$ cat config.mk
export PLATFORM = ihp-sg13g2
export DESIGN_NAME = mem_access_seq
export DESIGN_NICKNAME = d
export VERILOG_FILES = /design/src/rtl/pdua_mem_pkg.sv /design/src/rtl/mem_wait_timer.sv /design/src/rtl/mem_access_seq.sv
export SDC_FILE = /design/constraint.sdc
export NUM_CORES = 1
export LEC_CHECK = 0
export ABC_CLOCK_PERIOD_IN_PS = 2500
export BUFFER_PORTS_ARGS = -buffer_cell sg13g2_buf_2
export CORE_UTILIZATION = 52
export CTS_BUF_LIST = sg13g2_buf_8 sg13g2_buf_16
export DETAILED_ROUTE_END_ITERATION = 8
export PLACE_DENSITY_LB_ADDON = 0.12
export SLEW_MARGIN = 20
export SYNTH_ARGS = -nofsm -noshare
export SYNTH_HDL_FRONTEND = slang
export SYNTH_SLANG_ARGS = --single-unit
$ cat constraint.sdc
create_clock -name clk -period 2.5 [get_ports clk]
set_input_delay 0.25 -clock clk [delete_from_list [all_inputs] [get_ports clk]]
set_output_delay 0.25 -clock clk [all_outputs]
set_load 0.01 [all_outputs]
$ cat src/rtl/pdua_mem_pkg.sv
// Shared types and sizing helpers for the memory-access sequencer.
package pdua_mem_pkg;

  // Sequencer states: one handshaked bus cycle runs IDLE -> REQ -> DONE/ERR -> IDLE.
  typedef enum logic [1:0] {
    IDLE = 2'd0,
    REQ  = 2'd1,
    DONE = 2'd2,
    ERR  = 2'd3
  } state_e;

  // Width of the wait-state timer. One extra code lets it saturate one past
  // the last legal wait count without wrapping back to zero.
  function automatic int timer_w(input int timeout_cycles);
    return $clog2(timeout_cycles + 1);
  endfunction

endpackage

$ cat src/rtl/mem_wait_timer.sv
// Counts cycles spent waiting for mem_ack and flags the last permitted cycle.
module mem_wait_timer
  import pdua_mem_pkg::*;
#(
  parameter int TIMEOUT_CYCLES = 15
) (
  input  logic clk,
  input  logic rst_n,
  input  logic clr,
  input  logic en,
  output logic expired
);

  localparam int                 TIMER_W = timer_w(TIMEOUT_CYCLES);
  localparam logic [TIMER_W-1:0] LAST    = TIMER_W'(TIMEOUT_CYCLES - 1);
  localparam logic [TIMER_W-1:0] SAT     = TIMER_W'(TIMEOUT_CYCLES);

  logic [TIMER_W-1:0] count_q;
  logic [TIMER_W-1:0] count_d;

  // Next count: clear wins, otherwise count up while enabled and saturate.
  always_comb begin
    // NOTE: every combinational output gets a default first so no path leaves
    // it unassigned; an unassigned path would infer a latch.
    count_d = count_q;
    if (clr) begin
      count_d = '0;
    end else if (en && (count_q != SAT)) begin
      count_d = count_q + TIMER_W'(1);
    end
  end

  // Count register.
  always_ff @(posedge clk or negedge rst_n) begin
    // NOTE: state is updated with non-blocking assignments so every register
    // samples the values from before the edge, independent of block order.
    if (!rst_n) begin
      count_q <= '0;
    end else begin
      count_q <= count_d;
    end
  end

  // The current wait cycle is the last one allowed before an abort.
  assign expired = en && (count_q == LAST);

endmodule

$ cat src/rtl/mem_access_seq.sv
// Memory-access sequencer: turns a read or write command from the control
// unit into one handshaked bus cycle with wait-state tolerance and an ack
// timeout. Read data is captured once and held so the MDR always sees a
// stable value. Every output comes straight from a register.
module mem_access_seq
  import pdua_mem_pkg::*;
#(
  parameter int DATA_WIDTH     = 8,
  parameter int ADDR_WIDTH     = 8,
  parameter int TIMEOUT_CYCLES = 15
) (
  input  logic                  clk,
  input  logic                  rst_n,
  input  logic                  rd_req,
  input  logic                  wr_req,
  input  logic [ADDR_WIDTH-1:0] addr_in,
  input  logic [DATA_WIDTH-1:0] wr_data,
  input  logic [DATA_WIDTH-1:0] mem_rdata,
  input  logic                  mem_ack,
  output logic [ADDR_WIDTH-1:0] mem_addr,
  output logic [DATA_WIDTH-1:0] mem_wdata,
  output logic                  mem_cs,
  output logic                  mem_we,
  output logic [DATA_WIDTH-1:0] rd_data,
  output logic                  mdr_en,
  output logic                  busy,
  output logic                  done,
  output logic                  err
);

  state_e state_q, state_d;

  logic [ADDR_WIDTH-1:0] mem_addr_q,  mem_addr_d;
  logic [DATA_WIDTH-1:0] mem_wdata_q, mem_wdata_d;
  logic                  mem_we_q,    mem_we_d;
  logic [DATA_WIDTH-1:0] rd_data_q,   rd_data_d;
  logic                  mem_cs_q,    mem_cs_d;
  logic                  mdr_en_q,    mdr_en_d;
  logic                  busy_q,      busy_d;
  logic                  done_q,      done_d;
  logic                  err_q,       err_d;

  logic timer_clr;
  logic timer_en;
  logic timer_expired;

  // The timer only runs while waiting for an ack; outside REQ it is held at
  // zero, so every bus cycle starts counting from a fresh timer.
  assign timer_clr = (state_q != REQ);
  assign timer_en  = (state_q == REQ);

  mem_wait_timer #(
    .TIMEOUT_CYCLES(TIMEOUT_CYCLES)
  ) u_wait_timer (
    .clk    (clk),
    .rst_n  (rst_n),
    .clr    (timer_clr),
    .en     (timer_en),
    .expired(timer_expired)
  );

  // Next-state logic, plus next values for the latched bus fields and flags.
  always_comb begin
    state_d     = state_q;
    mem_addr_d  = mem_addr_q;
    mem_wdata_d = mem_wdata_q;
    mem_we_d    = mem_we_q;
    rd_data_d   = rd_data_q;

    unique case (state_q)
      IDLE: begin
        // A read and a write together is illegal: report it, start no bus cycle.
        if (rd_req && wr_req) begin
          state_d = ERR;
        end else if (rd_req || wr_req) begin
          state_d    = REQ;
          mem_addr_d = addr_in;
          mem_we_d   = wr_req;
          if (wr_req) begin
            mem_wdata_d = wr_data;
          end
        end
      end
      REQ: begin
        // An ack on the last allowed wait cycle still completes the transfer.
        if (mem_ack) begin
          state_d = DONE;
          if (!mem_we_q) begin
            rd_data_d = mem_rdata;
          end
        end else if (timer_expired) begin
          state_d = ERR;
        end
      end
      DONE:    state_d = IDLE;
      ERR:     state_d = IDLE;
      default: state_d = IDLE;
    endcase

    // Status flags are decoded from the next state so they appear in the
    // same cycle as the state they describe.
    mem_cs_d = (state_d == REQ);
    busy_d   = (state_d != IDLE);
    done_d   = (state_d == DONE);
    err_d    = (state_d == ERR);
    mdr_en_d = (state_d == DONE) && (state_q == REQ) && !mem_we_q;
  end

  // State and output registers; reset drops chip select immediately.
  always_ff @(posedge clk or negedge rst_n) begin
    if (!rst_n) begin
      state_q     <= IDLE;
      mem_addr_q  <= '0;
      mem_wdata_q <= '0;
      mem_we_q    <= 1'b0;
      rd_data_q   <= '0;
      mem_cs_q    <= 1'b0;
      mdr_en_q    <= 1'b0;
      busy_q      <= 1'b0;
      done_q      <= 1'b0;
      err_q       <= 1'b0;
    end else begin
      state_q     <= state_d;
      mem_addr_q  <= mem_addr_d;
      mem_wdata_q <= mem_wdata_d;
      mem_we_q    <= mem_we_d;
      rd_data_q   <= rd_data_d;
      mem_cs_q    <= mem_cs_d;
      mdr_en_q    <= mdr_en_d;
      busy_q      <= busy_d;
      done_q      <= done_d;
      err_q       <= err_d;
    end
  end

  assign mem_addr  = mem_addr_q;
  assign mem_wdata = mem_wdata_q;
  assign mem_we    = mem_we_q;
  assign rd_data   = rd_data_q;
  assign mem_cs    = mem_cs_q;
  assign mdr_en    = mdr_en_q;
  assign busy      = busy_q;
  assign done      = done_q;
  assign err       = err_q;

endmodule

$ cat ihp-sg13g2_excerpts/config.mk
# From ihp-sg13g2/config.mk (excerpt)
# A value set with ?= is a default, which the design's own settings replace.
export DONT_USE_CELLS += \
sg13g2_lgcp_1 \
sg13g2_sighold \
sg13g2_slgcp_1 \
sg13g2_dfrbp_2
export IO_PLACER_V ?= Metal2
export IO_PLACER_H ?= Metal3
export MIN_ROUTING_LAYER    ?= Metal2
export MAX_ROUTING_LAYER    ?= Metal5
$ cat ihp-sg13g2_excerpts/tech.lef
# From ihp-sg13g2/lef/sg13g2_tech.lef (excerpt)
LAYER Metal2
  TYPE ROUTING ;
  DIRECTION VERTICAL ;
  PITCH 0.48 ;
  WIDTH 0.20 ;
END Metal2
LAYER Metal3
  TYPE ROUTING ;
  DIRECTION HORIZONTAL ;
  PITCH 0.42 ;
  WIDTH 0.20 ;
END Metal3
LAYER Metal4
  TYPE ROUTING ;
  DIRECTION VERTICAL ;
  PITCH 0.48 ;
  WIDTH 0.20 ;
END Metal4
LAYER Metal5
  TYPE ROUTING ;
  DIRECTION HORIZONTAL ;
  PITCH 0.42 ;
  WIDTH 0.20 ;
END Metal5
# From ihp-sg13g2/lef/sg13g2_stdcell.lef (excerpt)
SITE CoreSite
  CLASS CORE ;
  SIZE 0.48 BY 3.78 ;
END CoreSite
$ cat ihp-sg13g2_excerpts/setRC.tcl
# From ihp-sg13g2/setRC.tcl (excerpt)
# kohm/um and pF/um, for estimates until the routed wires are extracted.
set_layer_rc -layer Metal2 -resistance 2.53519E-03 -capacitance 1.69121E-04
set_layer_rc -layer Metal3 -resistance 1.54329E-03 -capacitance 1.82832E-04
set_layer_rc -layer Metal4 -resistance 6.31424E-04 -capacitance 1.66454E-04
set_layer_rc -layer Metal5 -resistance 6.84051E-04 -capacitance 8.57431E-05
set_wire_rc -signal -resistance 2.07259E-03 -capacitance 1.73072E-04
set_wire_rc -clock -resistance 2.48603E-03 -capacitance 1.44812E-04
$ cat ihp-sg13g2_excerpts/cells.lib
/* An excerpt, not the whole library; the values are those that the flow read. It holds, for a
   selection of cell families, the type with the most total area after synthesis of run 1. It also
   covers part of the worst setup path after synthesis of run 1. Delay tables are given for some
   arcs of that path, cut to the rows and columns near its slews and loads. Where several tables fit
   an arc's edges, the slowest sets its delay; tables that set no delay on this path are left out.
   Everything else is left out. */
/* ihp-sg13g2/lib/sg13g2_stdcell_typ_1p20V_25C.lib */
library (sg13g2_stdcell_typ_1p20V_25C) {
  delay_model : table_lookup;
  capacitive_load_unit (1,pf);
  leakage_power_unit : "1pW";
  time_unit : "1ns";
  voltage_unit : "1V";
  input_threshold_pct_fall : 50;
  input_threshold_pct_rise : 50;
  nom_temperature : 25;
  nom_voltage : 1.2;
  output_threshold_pct_fall : 50;
  output_threshold_pct_rise : 50;
  slew_lower_threshold_pct_fall : 20;
  slew_lower_threshold_pct_rise : 20;
  slew_upper_threshold_pct_fall : 80;
  slew_upper_threshold_pct_rise : 80;
  operating_conditions (sg13g2_stdcell_typ_1p20V_25C) {
    process : 1;
    temperature : 25;
    voltage : 1.2;
  }
  lu_table_template (TIMING_DELAY_7x7ds1) {
    variable_1 : input_net_transition;
    variable_2 : total_output_net_capacitance;
  }
  cell (sg13g2_a21oi_1) {
    area : 9.072;
    cell_leakage_power : 114.477;
    pin (Y) {
      direction : "output";
      function : "!((A1*A2)+B1)";
    }
    pin (A1) {
      direction : "input";
      capacitance : 0.00301392;
    }
    pin (A2) {
      direction : "input";
      capacitance : 0.00304949;
    }
    pin (B1) {
      direction : "input";
      capacitance : 0.00287829;
    }
  }
  cell (sg13g2_dfrbpq_1) {
    area : 48.9888;
    cell_leakage_power : 510.516;
    pin (Q) {
      direction : "output";
      function : "IQ";
    }
    pin (CLK) {
      direction : "input";
      capacitance : 0.00276968;
    }
    pin (D) {
      direction : "input";
      capacitance : 0.00141962;
    }
    pin (RESET_B) {
      direction : "input";
      capacitance : 0.00508666;
    }
    ff (IQ,IQN) {
      clear : "RESET_B'";
      clocked_on : "CLK";
      next_state : "D";
    }
  }
  cell (sg13g2_inv_4) {
    area : 10.8864;
    pin (Y) {
      direction : "output";
      function : "!(A)";
      timing () {
        related_pin : "A";
        timing_sense : negative_unate;
        timing_type : combinational;
        cell_fall (TIMING_DELAY_7x7ds1) {
          index_1 ("0.0186, 0.0966");
          index_2 ("0.001, 0.0936");
          values ( \
            "0.0162646, 0.0721143", \
            "0.0319803, 0.117677" \
          );
        }
      }
    }
    pin (A) {
      direction : "input";
      capacitance : 0.0112211;
    }
  }
  cell (sg13g2_mux2_1) {
    area : 18.144;
    cell_leakage_power : 246.339;
    pin (X) {
      direction : "output";
      function : "(!S*A0)+(S*A1)";
      timing () {
        related_pin : "S";
        timing_sense : negative_unate;
        timing_type : combinational;
        when : "(A0 * !A1)";
        cell_fall (TIMING_DELAY_7x7ds1) {
          index_1 ("0.3294, 0.6408, 1.263");
          index_2 ("0.001, 0.0234, 0.039");
          values ( \
            "0.223782, 0.289763, 0.326061", \
            "0.268417, 0.334422, 0.370815", \
            "0.330238, 0.396961, 0.433315" \
          );
        }
      }
    }
    pin (A0) {
      direction : "input";
      capacitance : 0.00278055;
    }
    pin (A1) {
      direction : "input";
      capacitance : 0.00288461;
    }
    pin (S) {
      direction : "input";
      capacitance : 0.00505031;
    }
  }
  cell (sg13g2_nor3_1) {
    area : 9.072;
    cell_leakage_power : 95.0841;
    pin (Y) {
      direction : "output";
      function : "!(A+B+C)";
    }
    pin (A) {
      direction : "input";
      capacitance : 0.00301098;
    }
    pin (B) {
      direction : "input";
      capacitance : 0.00302226;
    }
    pin (C) {
      direction : "input";
      capacitance : 0.00289876;
    }
  }
  cell (sg13g2_nor4_2) {
    area : 21.7728;
    pin (Y) {
      direction : "output";
      function : "!(A+B+C+D)";
      timing () {
        related_pin : "C";
        timing_sense : negative_unate;
        timing_type : combinational;
        cell_rise (TIMING_DELAY_7x7ds1) {
          index_1 ("0.0186, 0.0966, 0.174");
          index_2 ("0.001, 0.0468");
          values ( \
            "0.0914896, 0.366506", \
            "0.115165, 0.392629", \
            "0.13108, 0.416917" \
          );
        }
      }
    }
    pin (A) {
      direction : "input";
      capacitance : 0.00575888;
    }
    pin (B) {
      direction : "input";
      capacitance : 0.00571716;
    }
    pin (C) {
      direction : "input";
      capacitance : 0.00567206;
    }
    pin (D) {
      direction : "input";
      capacitance : 0.00553397;
    }
  }
  cell (sg13g2_o21ai_1) {
    area : 9.072;
    cell_leakage_power : 126.64;
    pin (Y) {
      direction : "output";
      function : "!((A1+A2)*B1)";
    }
    pin (A1) {
      direction : "input";
      capacitance : 0.00337155;
    }
    pin (A2) {
      direction : "input";
      capacitance : 0.0033406;
    }
    pin (B1) {
      direction : "input";
      capacitance : 0.00320963;
    }
  }
}
The excerpt's cells in the synthesized netlist of run 1
cells by type
  cell type         count  area (um^2)
  dfrbpq_1          36     1763.6
  mux2_1            24     435.5
  a21oi_1           6      54.4
  nor3_1            4      36.3
  o21ai_1           3      27.2
  nor4_2            1      21.8
  inv_4             1      10.9
  other types (14)  22     206.8
  all cells         97     2556.5

Worst setup path after synthesis of run 1, arc by arc
No wires, ideal clock.

start of the path
  path type = input to register
  input arrival = 0.2500 ns

arc by arc
  cell type  pins  edge in and out  slew at the input (ns)  load capacitance (pF)  cell delay (ns)  arrival at the output (ns)
  inv_4      A->Y  rise->fall       0.0000                  0.0056                 0.0150           0.2650
  nor4_2     C->Y  fall->rise       0.0079                  0.0435                 0.3429           0.6079
  mux2_1     S->X  rise->fall       0.4162                  0.0014                 0.2375           0.8454

end of the path
  arrival time = 0.8454 ns
  required time = 2.3777 ns
  setup slack = 1.5323 ns

==> results of run 1 <==
cells in the final DEF (no fill, tap or decap), drive strengths merged:
cell type	count
a21o	1
a21oi	6
and2	1
and3	1
buf	75
dfrbpq	36
inv	8
mux2	24
nand2	2
nand2b	1
nand3	2
nand3b	1
nand4	1
nor2	4
nor3	4
nor4	1
o21ai	3
or2	1
or3	1
xnor2	1
flip-flops by register name, indices dropped and copies added, names as in the netlist:
signal,cells
u_wait_timer.count_q,4
mem_wdata,8
rd_data,8
mem_addr,8
state_q,2
done,1
mem_we,1
err,1
mdr_en,1
busy,1
mem_cs,1
worst reg2reg max path, stage by stage (launching register included):
cell and delay [ns]:
dfrbpq_1 0.22, nand2b_2 0.19, nor3_1 0.14, buf_1 0.24
mux2_1 0.22
stage by stage:
stage                     total power, mW  hold slack (ns)  setup WS (ns)  cell area, um^2
final                               2.130           0.2753          1.372             3357
after global routing                2.240           0.2682          1.256             3357
after CTS                           2.157           0.2677          1.352             3357
after detailed placement            1.735           0.2988          1.361             3123
after global placement              1.717           0.3000          1.399             3123
after floorplan                     1.477           0.2813          1.532             2556
how the worst max path moves through the flow:
stage,endpoint
floorplan,mem_wdata[0]$_DFFE_PN0P_
global placement,mem_we$_DFFE_PN0P_
detailed placement,rd_data[0]$_DFFE_PN0P_
CTS,rd_data[0]$_DFFE_PN0P_
global route,rd_data[0]$_DFFE_PN0P_
finish,rd_data[0]$_DFFE_PN0P_
routing by layer:
| metal | global-route usage (%) | up-vias | wire (um) | part of all wire [%] |
|---|---|---|---|---|
| Metal5 | 0 | - | 0 | 0 |
| Metal4 | 0 | 0 | 34 | 0.75 |
| Metal3 | 9.744 | 8 | 2068 | 45 |
| Metal2 | 16.00 | 439 | 2460 | 54 |
| Metal1 | - | 521 | - | - |
power groups by stage:
stage               registers [mW]  clock network (mW)  logic (mW)
floorplan                     1.27                   0       0.210
global placement              1.23                   0       0.484
detailed placement            1.24                   0       0.497
CTS                           1.23               0.424       0.501
global route                  1.26               0.452       0.533
finish                        1.23               0.414       0.486
layout make-up:
cell class	count	area (um^2)
timing repair buffer	66	584.2
sequential	36	1764
multi-input combinational	55	747.5
clock inverter	4	21.77
fill	216	1379
clock buffer	9	212.3
inverter	4	27.22
kinds of logic (layout without fill, tap and decap cells):
group,count (synthesis),in the layout
AO/OA/AOI/OAI,10,10
XOR/XNOR,1,1
buffers and inverters,6,83
flip-flops,36,36
multiplexers,24,24
AND/OR/NAND/NOR,20,20
==> results.md, run 1 <==
Logic synthesis:
- Synthesis produced a netlist with a net count of 126.
- After synthesis, flip-flops and latches occupy 68.99% of the total area.
- The count of warnings emitted by yosys is 1.
- Each instance of the synthesized netlist takes up on average 26.36 um^2.
- The share of the synthesized area in the top cell type is 68.99%.
- The library cell occupying the most area in the post-synthesis netlist is dfrbpq_1.
- The share of synthesized cell area in and, or, nand and nor gates is 7.949%.
- The number of unique standard cell types used by synthesis is 21.
- After synthesis, the largest family of logic cells by area is multiplexers.
- In the post-synthesis netlist, the cell with the most instances is dfrbpq_1.
- Synthesis inferred 36 register bits.
- In the synthesized netlist, mux cells make up 17.03% of the area.
- After technology mapping, the gate count stands at 97.
- In the synthesized netlist, the cells that appear most often are dfrbpq_1, mux2_1, a21oi_1.
- By area the synthesized netlist is led by dfrbpq_1, mux2_1, a21oi_1.
- The xor/xnor cell area share of the yosys netlist is 0.5678%.
- The combined area of all synthesized cells is 2556 um^2.
- The top flip-flop cell by instance count after synthesis is dfrbpq_1.
- The synthesized netlist devotes 3.691% of its cell area to compound gates.

Power:
- The leakage component of the power is 112.0 nW.
- The part of the total power dissipated in the clock network is 19.5%.
- Internal power comes to 1.684 mW.
- For this design the total switching power over the nets is 0.4455 mW.
- Of the total power, the share spent switching nets is 20.91%.
- The logic gate share of total power is 22.8%.
- The power density over the cells is 634.6 nW/um^2.
- The worst vdd rail ir drop is 0.003365 V.
- The share of total power in sequential cells is 57.7%.

Critical path:
- For the worst flop-to-flop path, the logic depth is 4.
- In this run the critical register-to-register path is captured at rd_data[0]$_DFFE_PN0P_.
- The critical path is of the register to register type.
- The worst setup path is launched from a register.
- The setup slack on the worst flop-to-flop path is 1.37 ns.
- Broken down by cell family, the worst path's largest delay share belongs to simple AND/OR/NAND/NOR gates.
- The signal on the critical path passes through nand2b_2 -> nor3_1 -> buf_1 -> mux2_1.
- STA classifies the critical path endpoint as a register.
- The reg-to-reg critical path startpoint is state_q[1]$_DFF_PN0_.
- The number of buffer and inverter instances along the worst setup path is 1.
- The launching instance or port of the critical path is state_q[1]$_DFF_PN0_.
- STA puts the critical path data arrival time at 1.17 ns.
- The critical path runs through a total of 4 cells.
- The largest fanout on the critical path is 8.
- The largest single stage delay on the critical path is 0.24 ns.
- For this design, the slowest cell found on the critical path is buf_1.
- The data required time of the worst path is 2.54 ns.

Floorplanning:
- The die outline height is 105.1 um.
- The x dimension of the die is 105.1 um.
- The floorplan has 18 rows.
- 59 I/O pins were placed.
- The tap cell count is 0.
- Once the floorplan was initialized, standard cells occupied 53.98% of the core.
- The area of the die is 11,050 um^2.
- The placeable core region is 4736 um^2.

Place:
- The final weighted congestion in routability-driven placement is 0.4940.
- Input and output buffers added on the ports amount to 58.
- After legalization and detailed placement, the total HPWL measured 3696 um.
- The number of cells after detailed placement is 161.

Clock tree:
- The number of buffers created by CTS is 9.
- After clock tree synthesis, the clock-pin slew on the worst setup and hold paths is 0.03 ns.
- The number of clock sinks is 36.
- The tree is rooted in a buf_8.
- The count of hold buffers inserted by post-cts repair is 0.
- The deepest level of the CTS H-tree is 3.
- The number of gates resized after CTS was 0.
- The number of buffers on the longest clock path is 2.
- The TritonCTS clock tree is built.
- The number of buffers inserted to repair setup after CTS is 0.
- The clock reaches the later pin of the worst-skew pair after 0.16 ns.

Global route:
- The first global-routing pass estimated 7315 um of wire.
- The number of global-route vias before repair is 1,068.
- The global-route congestion overflow total is 0.
- The maximum number of pins on one net before global-route repair is 9.
- In the global route stage, overall resource usage came out at 6.236%.
- The initial antenna violation count is 0.

Routing:
- The iteration count of the initial detailed-routing pass is 4.
- The vias after detailed routing is 968.
- In this run, the number of DRC markers left after iteration 0 of detailed routing was 33.
- The routed wire length per instance is 26.22 um.
- In the routed design, unresolved DRC markers number 0.
- The count of nets left with antenna violations once routing finished came out at 0.
- The wire length reported by the detailed router is 4563 um.
- The average vias per placed instance is 5.563.

Outcome:
- The flow ran to the end, and the final reports show no timing, DRC or antenna violations.

Final layout:
- For this run, the post-layout net count is 201.
- The growth of design area from synthesis to finish is 31.30%.
- The non-filler instance count after layout is 174.
- 0 antenna diodes ended up in the layout.
- The fraction of final layout cells sized beyond drive strength 1 is 40.80%.
- Cells fill 70.88% of the core in the end.

Timing:
- The final-layout setup total negative slack is 0 ns.
- The max-fanout violation count is 0.
- The worst setup skew after layout is 0.001693 ns.
- Setup repair after global routing left no endpoint under its margin.
- The final count of negative-setup-slack endpoints is 0.
- The transition time at the pin with the least slew margin is 0.2252 ns.
- The headroom to the max-slew limit is 91.02%.
- The count of endpoints failing hold in the final timing report is 0.
- The post-route fraction of the period consumed by the critical path is 45.14%.
- The maximum clock frequency is 0.8862 GHz.
- The smallest clock period supported by the final layout is computed as 1.128 ns.
- The number of pins with negative max-slew slack in the final report is 0.

Hold path:
- The type of the tightest min-delay check is input port to register.
- Counting instances, the worst hold path has a depth of 2.
- The startpoint identified for the worst hold timing path is wr_data[7].
- The worst hold path terminates at mem_wdata[7]$_DFFE_PN0P_.

Job:
- The max-cap check violation count is 0.
Power figures use the tool's default switching activity.
==> run 2, diff against run 1 <==
--- a/config.mk
+++ b/config.mk
@@ -5,9 +5,10 @@
 export SDC_FILE = /design/constraint.sdc
 export NUM_CORES = 1
 export LEC_CHECK = 0
-export ABC_CLOCK_PERIOD_IN_PS = 2500
+export ABC_AREA = 1
+export ABC_CLOCK_PERIOD_IN_PS = 900
 export BUFFER_PORTS_ARGS = -buffer_cell sg13g2_buf_2
-export CORE_UTILIZATION = 52
+export CORE_UTILIZATION = 44
 export CTS_BUF_LIST = sg13g2_buf_8 sg13g2_buf_16
 export DETAILED_ROUTE_END_ITERATION = 8
 export PLACE_DENSITY_LB_ADDON = 0.12
==> constraint.sdc (replaced) <==
create_clock -name clk -period 0.9 [get_ports clk]
set_input_delay 0.09 -clock clk [delete_from_list [all_inputs] [get_ports clk]]
set_output_delay 0.09 -clock clk [all_outputs]
set_load 0.01 [all_outputs]
==> run 2 against run 1 <==
Flip-flop and latch count unchanged; wire length up 13%; critical path depth stayed put; global-route usage is 0.43 points lower; critical endpoint is now mem_wdata[3]$_DFFE_PN0P_; combinational power grew to 2.7 times the previous value; synthesized cell count increased by 59%; die area is 15% higher; synthesized area up 4.2%; sequential share of layout area decreased by 2.8 points; cell area rose by 5.6%; clock power rose to 2.8 times the previous value; setup slack worse by 1.3 ns.
==> results.md, run 2 <==
Floorplanning:
- The effective utilization at floorplan came to 45.59% (-8.4 points).
- The placeable core region is 5842 um^2 (+23%).
- The die outline height is 112.8 um (+7.3%).
- The number of top-level pins is 59 (unchanged).
- The cell row count was 20 (+2).
- The tap cell count was 0 (unchanged).
- The area of the die was 12,730 um^2 (+15%).
- The x dimension of the die is 112.8 um (+7.3%).

Timing:
- The max-fanout violation count is 0 (unchanged).
- The count of endpoints failing hold in the final timing report is 0 (unchanged).
- The worst setup skew after layout came to 0.001705 ns (+0.00001249 ns).
- The final count of negative-setup-slack endpoints is 0 (unchanged).
- The clock period minus worst slack is 0.8059 ns (-0.3225 ns).
- The maximum clock frequency was 1.241 GHz (+40%).
- The number of pins with negative max-slew slack in the final report came to 0 (unchanged).
- Setup repair after global routing left no endpoint under its margin.
- The setup slack of the critical path after layout is 0.09411 ns (-1.277 ns).
- The transition time at the pin with the least slew margin was 0.1564 ns (-0.06876 ns).
- The post-route fraction of the period consumed by the critical path is 89.54% (+44 points).
- The final-layout setup total negative slack is 0 ns (unchanged).
- The headroom to the max-slew limit is 93.76% (+2.7 points).
- The final hold slack was 0.09494 ns (-0.1804 ns).

Job:
- The max-cap check violation count is 0 (unchanged).

Logic synthesis:
- The sequential element share of the synthesized area is 66.21% (-2.8 points).
- The count of warnings emitted by yosys is 1 (unchanged).
- The share of the synthesized area in the top cell type is 66.21% (-2.8 points).
- In the post-synthesis netlist, the biggest area contributors are dfrbpq_1, nand2_1, inv_1.
- In the post-synthesis netlist, the cell with the most instances is nand2_1.
- The average instance area after synthesis is 17.30 um^2 (-34%).
- dfrbpq_1 takes more of the synthesized area than any other cell.
- By count the netlist is led by nand2_1, dfrbpq_1, inv_1.
- The post-synthesis sequential element count is 36 (unchanged).
- The cell count after synthesis is 154 (+59%).
- The number of unique standard cell types used by synthesis came to 14 (-33%).
- The combined area of all synthesized cells is 2664 um^2 (+4.2%).
- In the synthesized netlist the dominant register cell turns out to be dfrbpq_1.
- The synthesized net count was 183 (+45%).

Critical path:
- The worst setup path is of the register to register kind.
- STA classifies the critical path startpoint as a register.
- The worst path arrival time is 0.84 ns (-0.33 ns).
- The largest fanout on the critical path is 8 (unchanged).
- The data required time of the worst path is 0.93 ns (-1.61 ns).
- The type of destination of the critical path is a register.

Final layout:
- The final-layout fill cell count is 326 (+51%).
- The library cells used most frequently in the layout, excluding fill and tap cells, are buf_2, nand2_1, dfrbpq_1.
- The antenna cell count is 0 (unchanged).
- The fraction of final layout cells sized beyond drive strength 1 is 35.02% (-5.8 points).
- The count of nets after finishing is 264 (+31%).
- The growth of design area from synthesis to finish is 33.04%.
- The most common cell after layout, fill and taps aside is buf_2.

Global route:
- The number of global-route vias before repair was 1,227 (+15%).
- The global-route congestion overflow total is 0 (unchanged).
- The total track usage is 5.804% (-0.43 points).
- The maximum number of pins on one net before global-route repair was 9 (unchanged).
- The wire length of the first global-routing pass is 7848 um (+7.3%).
- The initial antenna violation count came to 0 (unchanged).

Routing:
- The number of nets with antenna violations after routing came to 0 (unchanged).
- The routed wire length per instance is 21.82 um (-17%).
- The average vias per placed instance came to 4.878 (-12%).
- The vias after detailed routing is 1,156 (+19%).
- The number of DRC violations after detailed routing is 0 (unchanged).
- The wire length reported by the detailed router was 5172 um (+13%).
- The starting DRC count in detailed routing came to 68 (+110%).
- The iteration count of the initial detailed-routing pass is 4 (unchanged).

Power:
- The leakage component of the power is 163.4 nW (+46%).
- The worst vdd rail ir drop was 0.02008 V (+500%).
- The power density over the cells came to 1640 nW/um^2 (+160%).

Clock tree:
- The clock latency on the worst-skew pair is 0.16 ns (about the same).
- TritonCTS built the clock tree.
- The deepest level of the CTS H-tree was 3 (unchanged).
- The count of hold buffers inserted by post-cts repair is 0 (unchanged).
- The number of buffers on the longest clock path is 2 (unchanged).
- The number of buffers created by CTS is 9 (unchanged).
- The number of clock sinks is 36 (unchanged).
- The tree is rooted in a buf_8.
- The clock-pin transition on the worst setup and hold timing paths is 0.03 ns (about the same).

Place:
- The number of buffer cells added on primary ports is 58 (unchanged).
- The final weighted congestion in routability-driven placement is 0.4968 (+0.57%).
- The HPWL after detailed placement came to 4208 um (+14%).
- The worst slack after detailed placement is 0.06025 ns (-1.300 ns).

Hold path:
- The type of the tightest min-delay check is input port to register.

Outcome:
- The run finished with clean final reports.
run 2: stage by stage:
| stage | area (um^2) | util, % | instances | power [mW] |
|---|---|---|---|---|
| 4_1_cts | 3513 | 60.12 | 234 | 5.862 |
| 2_1_floorplan | 2664 | - | 154 | 3.934 |
| 3_5_place_dp | 3279 | 56.12 | 221 | 4.677 |
| 5_1_grt | 3544 | 60.65 | 237 | 6.129 |
| 6_report | 3544 | 60.65 | 237 | 5.812 |
| 3_3_place_gp | 3279 | 56.12 | 221 | 4.621 |
run 2: cells by family after synthesis:
| family | count (synthesis) | synth area share [%] |
|---|---|---|
| compound gates | 14 | 4.768 |
| simple gates | 83 | 24.11 |
| flops | 36 | 66.21 |
| buf+inv | 21 | 4.905 |
run 2: path summary, 6_finish.rpt:
check,startpoint,to,slack [ns],cells past startpoint
max,state_q[1]$_DFF_PN0_,mem_wdata[3]$_DFFE_PN0P_,0.09,4
min,mem_rdata[4],rd_data[4]$_DFFE_PN0P_,0.09,3
max reg2reg,state_q[1]$_DFF_PN0_,mem_wdata[3]$_DFFE_PN0P_,0.09,4
min reg2reg,rd_data[7]$_DFFE_PN0P_,rd_data[7]$_DFFE_PN0P_,0.28,2
max in group asynchronous,rst_n,u_wait_timer.count_q[0]$_DFFE_PN0P_,0.53,2
min in group asynchronous,rst_n,mem_we$_DFFE_PN0P_,0.17,1
run 2: worst max-delay path, cell delays in order (launching register included):
cell	delay (ns)
dfrbpq_1	0.21
nor2_2	0.06
nand3_1	0.15
buf_2	0.15
o21ai_1	0.10
run 2: layer usage:
metal | wire length, um | up-vias | GRT usage [%]
Metal5 | 0 | - | 0
Metal4 | 105 | 0 | 0
Metal3 | 2050 | 16 | 8.086
Metal2 | 3016 | 469 | 16.16
Metal1 | - | 671 | -
run 2: timing repair:
action,in CTS,in global routing
setup buffers,0,3
resized for setup,0,4
setup endpoints to repair,0,17
run 2: layout make-up:
cell class	instances	area, um^2	share of cell area, %
Clock inverter	4	21.77	0.6144
Multi-Input combinational cell	97	772.9	21.81
Clock buffer	9	212.3	5.991
Inverter	19	114.3	3.226
Sequential cell	36	1764	49.77
Timing Repair Buffer	72	658.6	18.59
run 2: report_power, final:
| group | internal [mW] | switching [mW] | total [mW] |
|---|---|---|---|
| Combinational | 0.613 | 0.714 | 1.33 |
| Sequential | 3.11 | 0.220 | 3.33 |
| Clock | 0.746 | 0.413 | 1.16 |
| Total | 4.46 | 1.35 | 5.81 |
==> run 3, diff against run 2 <==
--- a/config.mk
+++ b/config.mk
@@ -5,9 +5,9 @@
 export SDC_FILE = /design/constraint.sdc
 export NUM_CORES = 1
 export LEC_CHECK = 0
-export ABC_AREA = 1
 export ABC_CLOCK_PERIOD_IN_PS = 900
 export BUFFER_PORTS_ARGS = -buffer_cell sg13g2_buf_2
+export CAP_MARGIN = 20
 export CORE_UTILIZATION = 44
 export CTS_BUF_LIST = sg13g2_buf_8 sg13g2_buf_16
 export DETAILED_ROUTE_END_ITERATION = 8
==> run 3 against run 2 <==
Global-route usage decreased by 0.22 points; setup slack worse by 0.059 ns; clock skew barely moved; cell area shrank 0.51%; via count shrank 15%; critical endpoint is now mem_wdata[2]$_DFFE_PN0P_; largest cell class unchanged; largest power group unchanged; highest routed layer unchanged.
==> results.md, run 3 (synthesized netlist as in run 1, its figures left out) <==
Outcome:
- The run finished with clean final reports.

Final layout:
- The end-of-flow core utilization came to 64.72% (+4.1 points).
- The library cell used most frequently in the layout, excluding fill and tap cells, is buf_2.
- Compared with the post-synthesis result, the final layout area differs by 37.90%.
- The fraction of final layout cells sized beyond drive strength 1 is 43.24% (+8.2 points).
- The count of nets after finishing is 209 (-21%).
- The antenna cell count came to 0 (unchanged).
- The summed area of non-filler cells in the final layout is 3525 um^2 (-0.51%).
- The top cell types in the final layout, fill and taps aside, are buf_2, dfrbpq_1, mux2_1.

Timing:
- The max-fanout violation count was 0 (unchanged).
- The count of endpoints failing hold in the final timing report was 0 (unchanged).
- The final-layout setup total negative slack is 0 ns (unchanged).
- The post-route fraction of the period consumed by the critical path was 96.09% (+6.5 points).
- The final count of negative-setup-slack endpoints is 0 (unchanged).
- The transition time at the pin with the least slew margin is 0.2261 ns (+0.06966 ns).
- The headroom to the max-slew limit is 90.98% (-2.8 points).
- The clock period minus worst slack came to 0.8648 ns (+0.05889 ns).
- The worst setup skew after layout is 0.002149 ns (+0.0004442 ns).
- The number of pins with negative max-slew slack in the final report was 0 (unchanged).
- The maximum clock frequency is 1.156 GHz (-6.8%).

Place:
- The number of buffer cells added on primary ports is 58 (unchanged).
- The post-place instance area is 3215 um^2 (-1.9%).
- The final weighted congestion in routability-driven placement is 0.5029 (+1.2%).
- The HPWL after detailed placement came to 3751 um (-11%).

Floorplanning:
- The cell row count is 19 (-5.0%).
- The placeable core region was 5447 um^2 (-6.8%).
- The x dimension of the die is 111.2 um (-1.4%).
- The area of the die is 12,370 um^2 (-2.8%).
- The number of top-level pins came to 59 (unchanged).
- The effective utilization at floorplan was 46.94% (+1.3 points).
- The tap cell count was 0 (unchanged).
- The die outline height was 111.2 um (-1.4%).

Global route:
- The total track usage is 5.581% (-0.22 points).
- The global-route congestion overflow total came to 0 (unchanged).
- The initial antenna violation count is 0 (unchanged).
- The wire length of the first global-routing pass is 7012 um (-11%).
- The maximum number of pins on one net before global-route repair is 9 (unchanged).
- The number of global-route vias before repair is 1,022 (-17%).

Job:
- The max-cap check violation count is 0 (unchanged).

Routing:
- The routed wire length per instance is 25.66 um (+18%).
- The iteration count of the initial detailed-routing pass came to 4 (unchanged).
- The sum of Metal3 wire segment lengths after detailed routing is 2011 um (-1.9%).
- The number of DRC violations after detailed routing is 0 (unchanged).
- The total Metal4 wirelength after detailed routing is 16 um (-85%).
- The length of routed wiring on Metal2 is 2718 um (-9.9%).
- The average vias per placed instance is 5.319 (+9.0%).
- The number of nets with antenna violations after routing came to 0 (unchanged).
- The vias after detailed routing is 984 (-15%).
- The starting DRC count in detailed routing came to 20 (-71%).
- The wire length reported by the detailed router was 4747 um (-8.2%).

Hold path:
- In this run the worst hold path is classified as input port to register.
- The instance count along the most critical hold path came to 2 (-1).
- For hold timing, the worst endpoint is mem_wdata[0]$_DFFE_PN0P_.
- The startpoint of the lowest-slack hold path is wr_data[0].

Clock tree:
- The number of buffers on the longest clock path came to 2 (unchanged).
- TritonCTS built the clock tree.
- The deepest level of the CTS H-tree was 3 (unchanged).
- The number of buffers created by CTS is 9 (unchanged).
- The clock-pin transition on the worst setup and hold timing paths is 0.03 ns (about the same).
- The number of clock sinks is 36 (unchanged).
- The root buffer cell is buf_8.
- The clock latency on the worst-skew pair is 0.17 ns (about the same).
- The count of hold buffers inserted by post-cts repair is 0 (unchanged).

Critical path:
- The worst path arrival time is 0.91 ns (+0.07 ns).
- The largest individual stage delay along the critical path comes from the cell dfrbpq_2.
- The worst setup path is launched from a register.
- The worst setup path is of the register to register kind.
- The setup slack on the worst flop-to-flop path was 0.04 ns (-0.06 ns).
- The worst setup path is captured at a register.
- The number of cell instances on the worst register-to-register path was 4 (unchanged).
- The critical path goes through buf_8 -> nor4_2 -> buf_8 -> mux2_1.
- The data required time of the worst path is 0.95 ns (+0.02 ns).
- The most numerous cell on the critical path is buf_8.
- The largest fanout on the critical path is 8 (unchanged).
- The largest stage delay on the critical path is 0.19 ns (-0.02 ns).
- The worst flop-to-flop path endpoint is mem_wdata[2]$_DFFE_PN0P_.
- The reg-to-reg critical path startpoint is state_q[1]$_DFF_PN0_.

Power:
- The leakage component of the power is 148.4 nW (-9.1%).
- The power density over the cells is 1736 nW/um^2 (+5.8%).
- The overall power is 6.120 mW (+5.3%).
- The worst vdd rail ir drop is 0.01882 V (-6.3%).
run 3: metal layers:
| metal | up-vias | share of wire (%) | GRT usage [%] |
|---|---|---|---|
| Metal5 | - | 0 | 0 |
| Metal1 | 540 | - | - |
| Metal2 | 434 | 57 | 14.43 |
| Metal3 | 10 | 42 | 8.621 |
| Metal4 | 0 | 0.34 | 0 |
run 3: where the power goes:
part	switching [mW]	internal, mW
logic	0.595	0.929
registers	0.246	3.15
clock network	0.440	0.756
total	1.28	4.84
run 3: worst max-delay path by stage:
stage	start	endpoint	slack, ns	cells past startpoint
floorplan	state_q[1]$_DFF_PN0_	mem_wdata[0]$_DFFE_PN0P_	-0.01	2
global placement	state_q[1]$_DFF_PN0_	mem_wdata[7]$_DFFE_PN0P_	0.02	4
detailed placement	state_q[1]$_DFF_PN0_	mem_wdata[2]$_DFFE_PN0P_	-0.02	4
CTS	state_q[1]$_DFF_PN0_	mem_wdata[2]$_DFFE_PN0P_	0.01	4
global route	state_q[1]$_DFF_PN0_	mem_wdata[2]$_DFFE_PN0P_	-0.00005	4
finish	state_q[1]$_DFF_PN0_	mem_wdata[2]$_DFFE_PN0P_	0.04	4
run 3: repair_timing:
| item | CTS | global route |
|---|---|---|
| endpoints found under the setup margin | 10 | 16 |
| gates resized for setup | 1 | 3 |
| setup buffers | 1 | 2 |
| pin swaps | 1 | 2 |
run 3: area by class of cell:
| class | instances | area, um^2 |
|---|---|---|
| fillers | 263 | 1921 |
| clock inverters | 7 | 38.10 |
| flip-flops and latches | 36 | 1765 |
| inverters | 4 | 27.22 |
| clock buffers | 9 | 212.3 |
| multi-input cells | 55 | 754.8 |
| repair buffers | 74 | 727.6 |
run 3: worst max-delay path, delay by kind of cell, from the launching register on:
family	cells	cell delay [ns]
and+or+nand+nor	1	0.18
buffers and inverters	2	0.22
DFF	1	0.19
muxes	1	0.16
run 3: per-stage QoR:
stage / setup slack (ns) / instances / hold slack (ns)
5_1_grt: -0.00005440 / 185 / 0.09500
3_5_place_dp: -0.01506 / 166 / 0.2791
6_report: 0.03522 / 185 / 0.1088
2_1_floorplan: -0.01118 / 97 / 0.1870
3_3_place_gp: 0.01798 / 165 / 0.2782
4_1_cts: 0.009594 / 183 / 0.1037
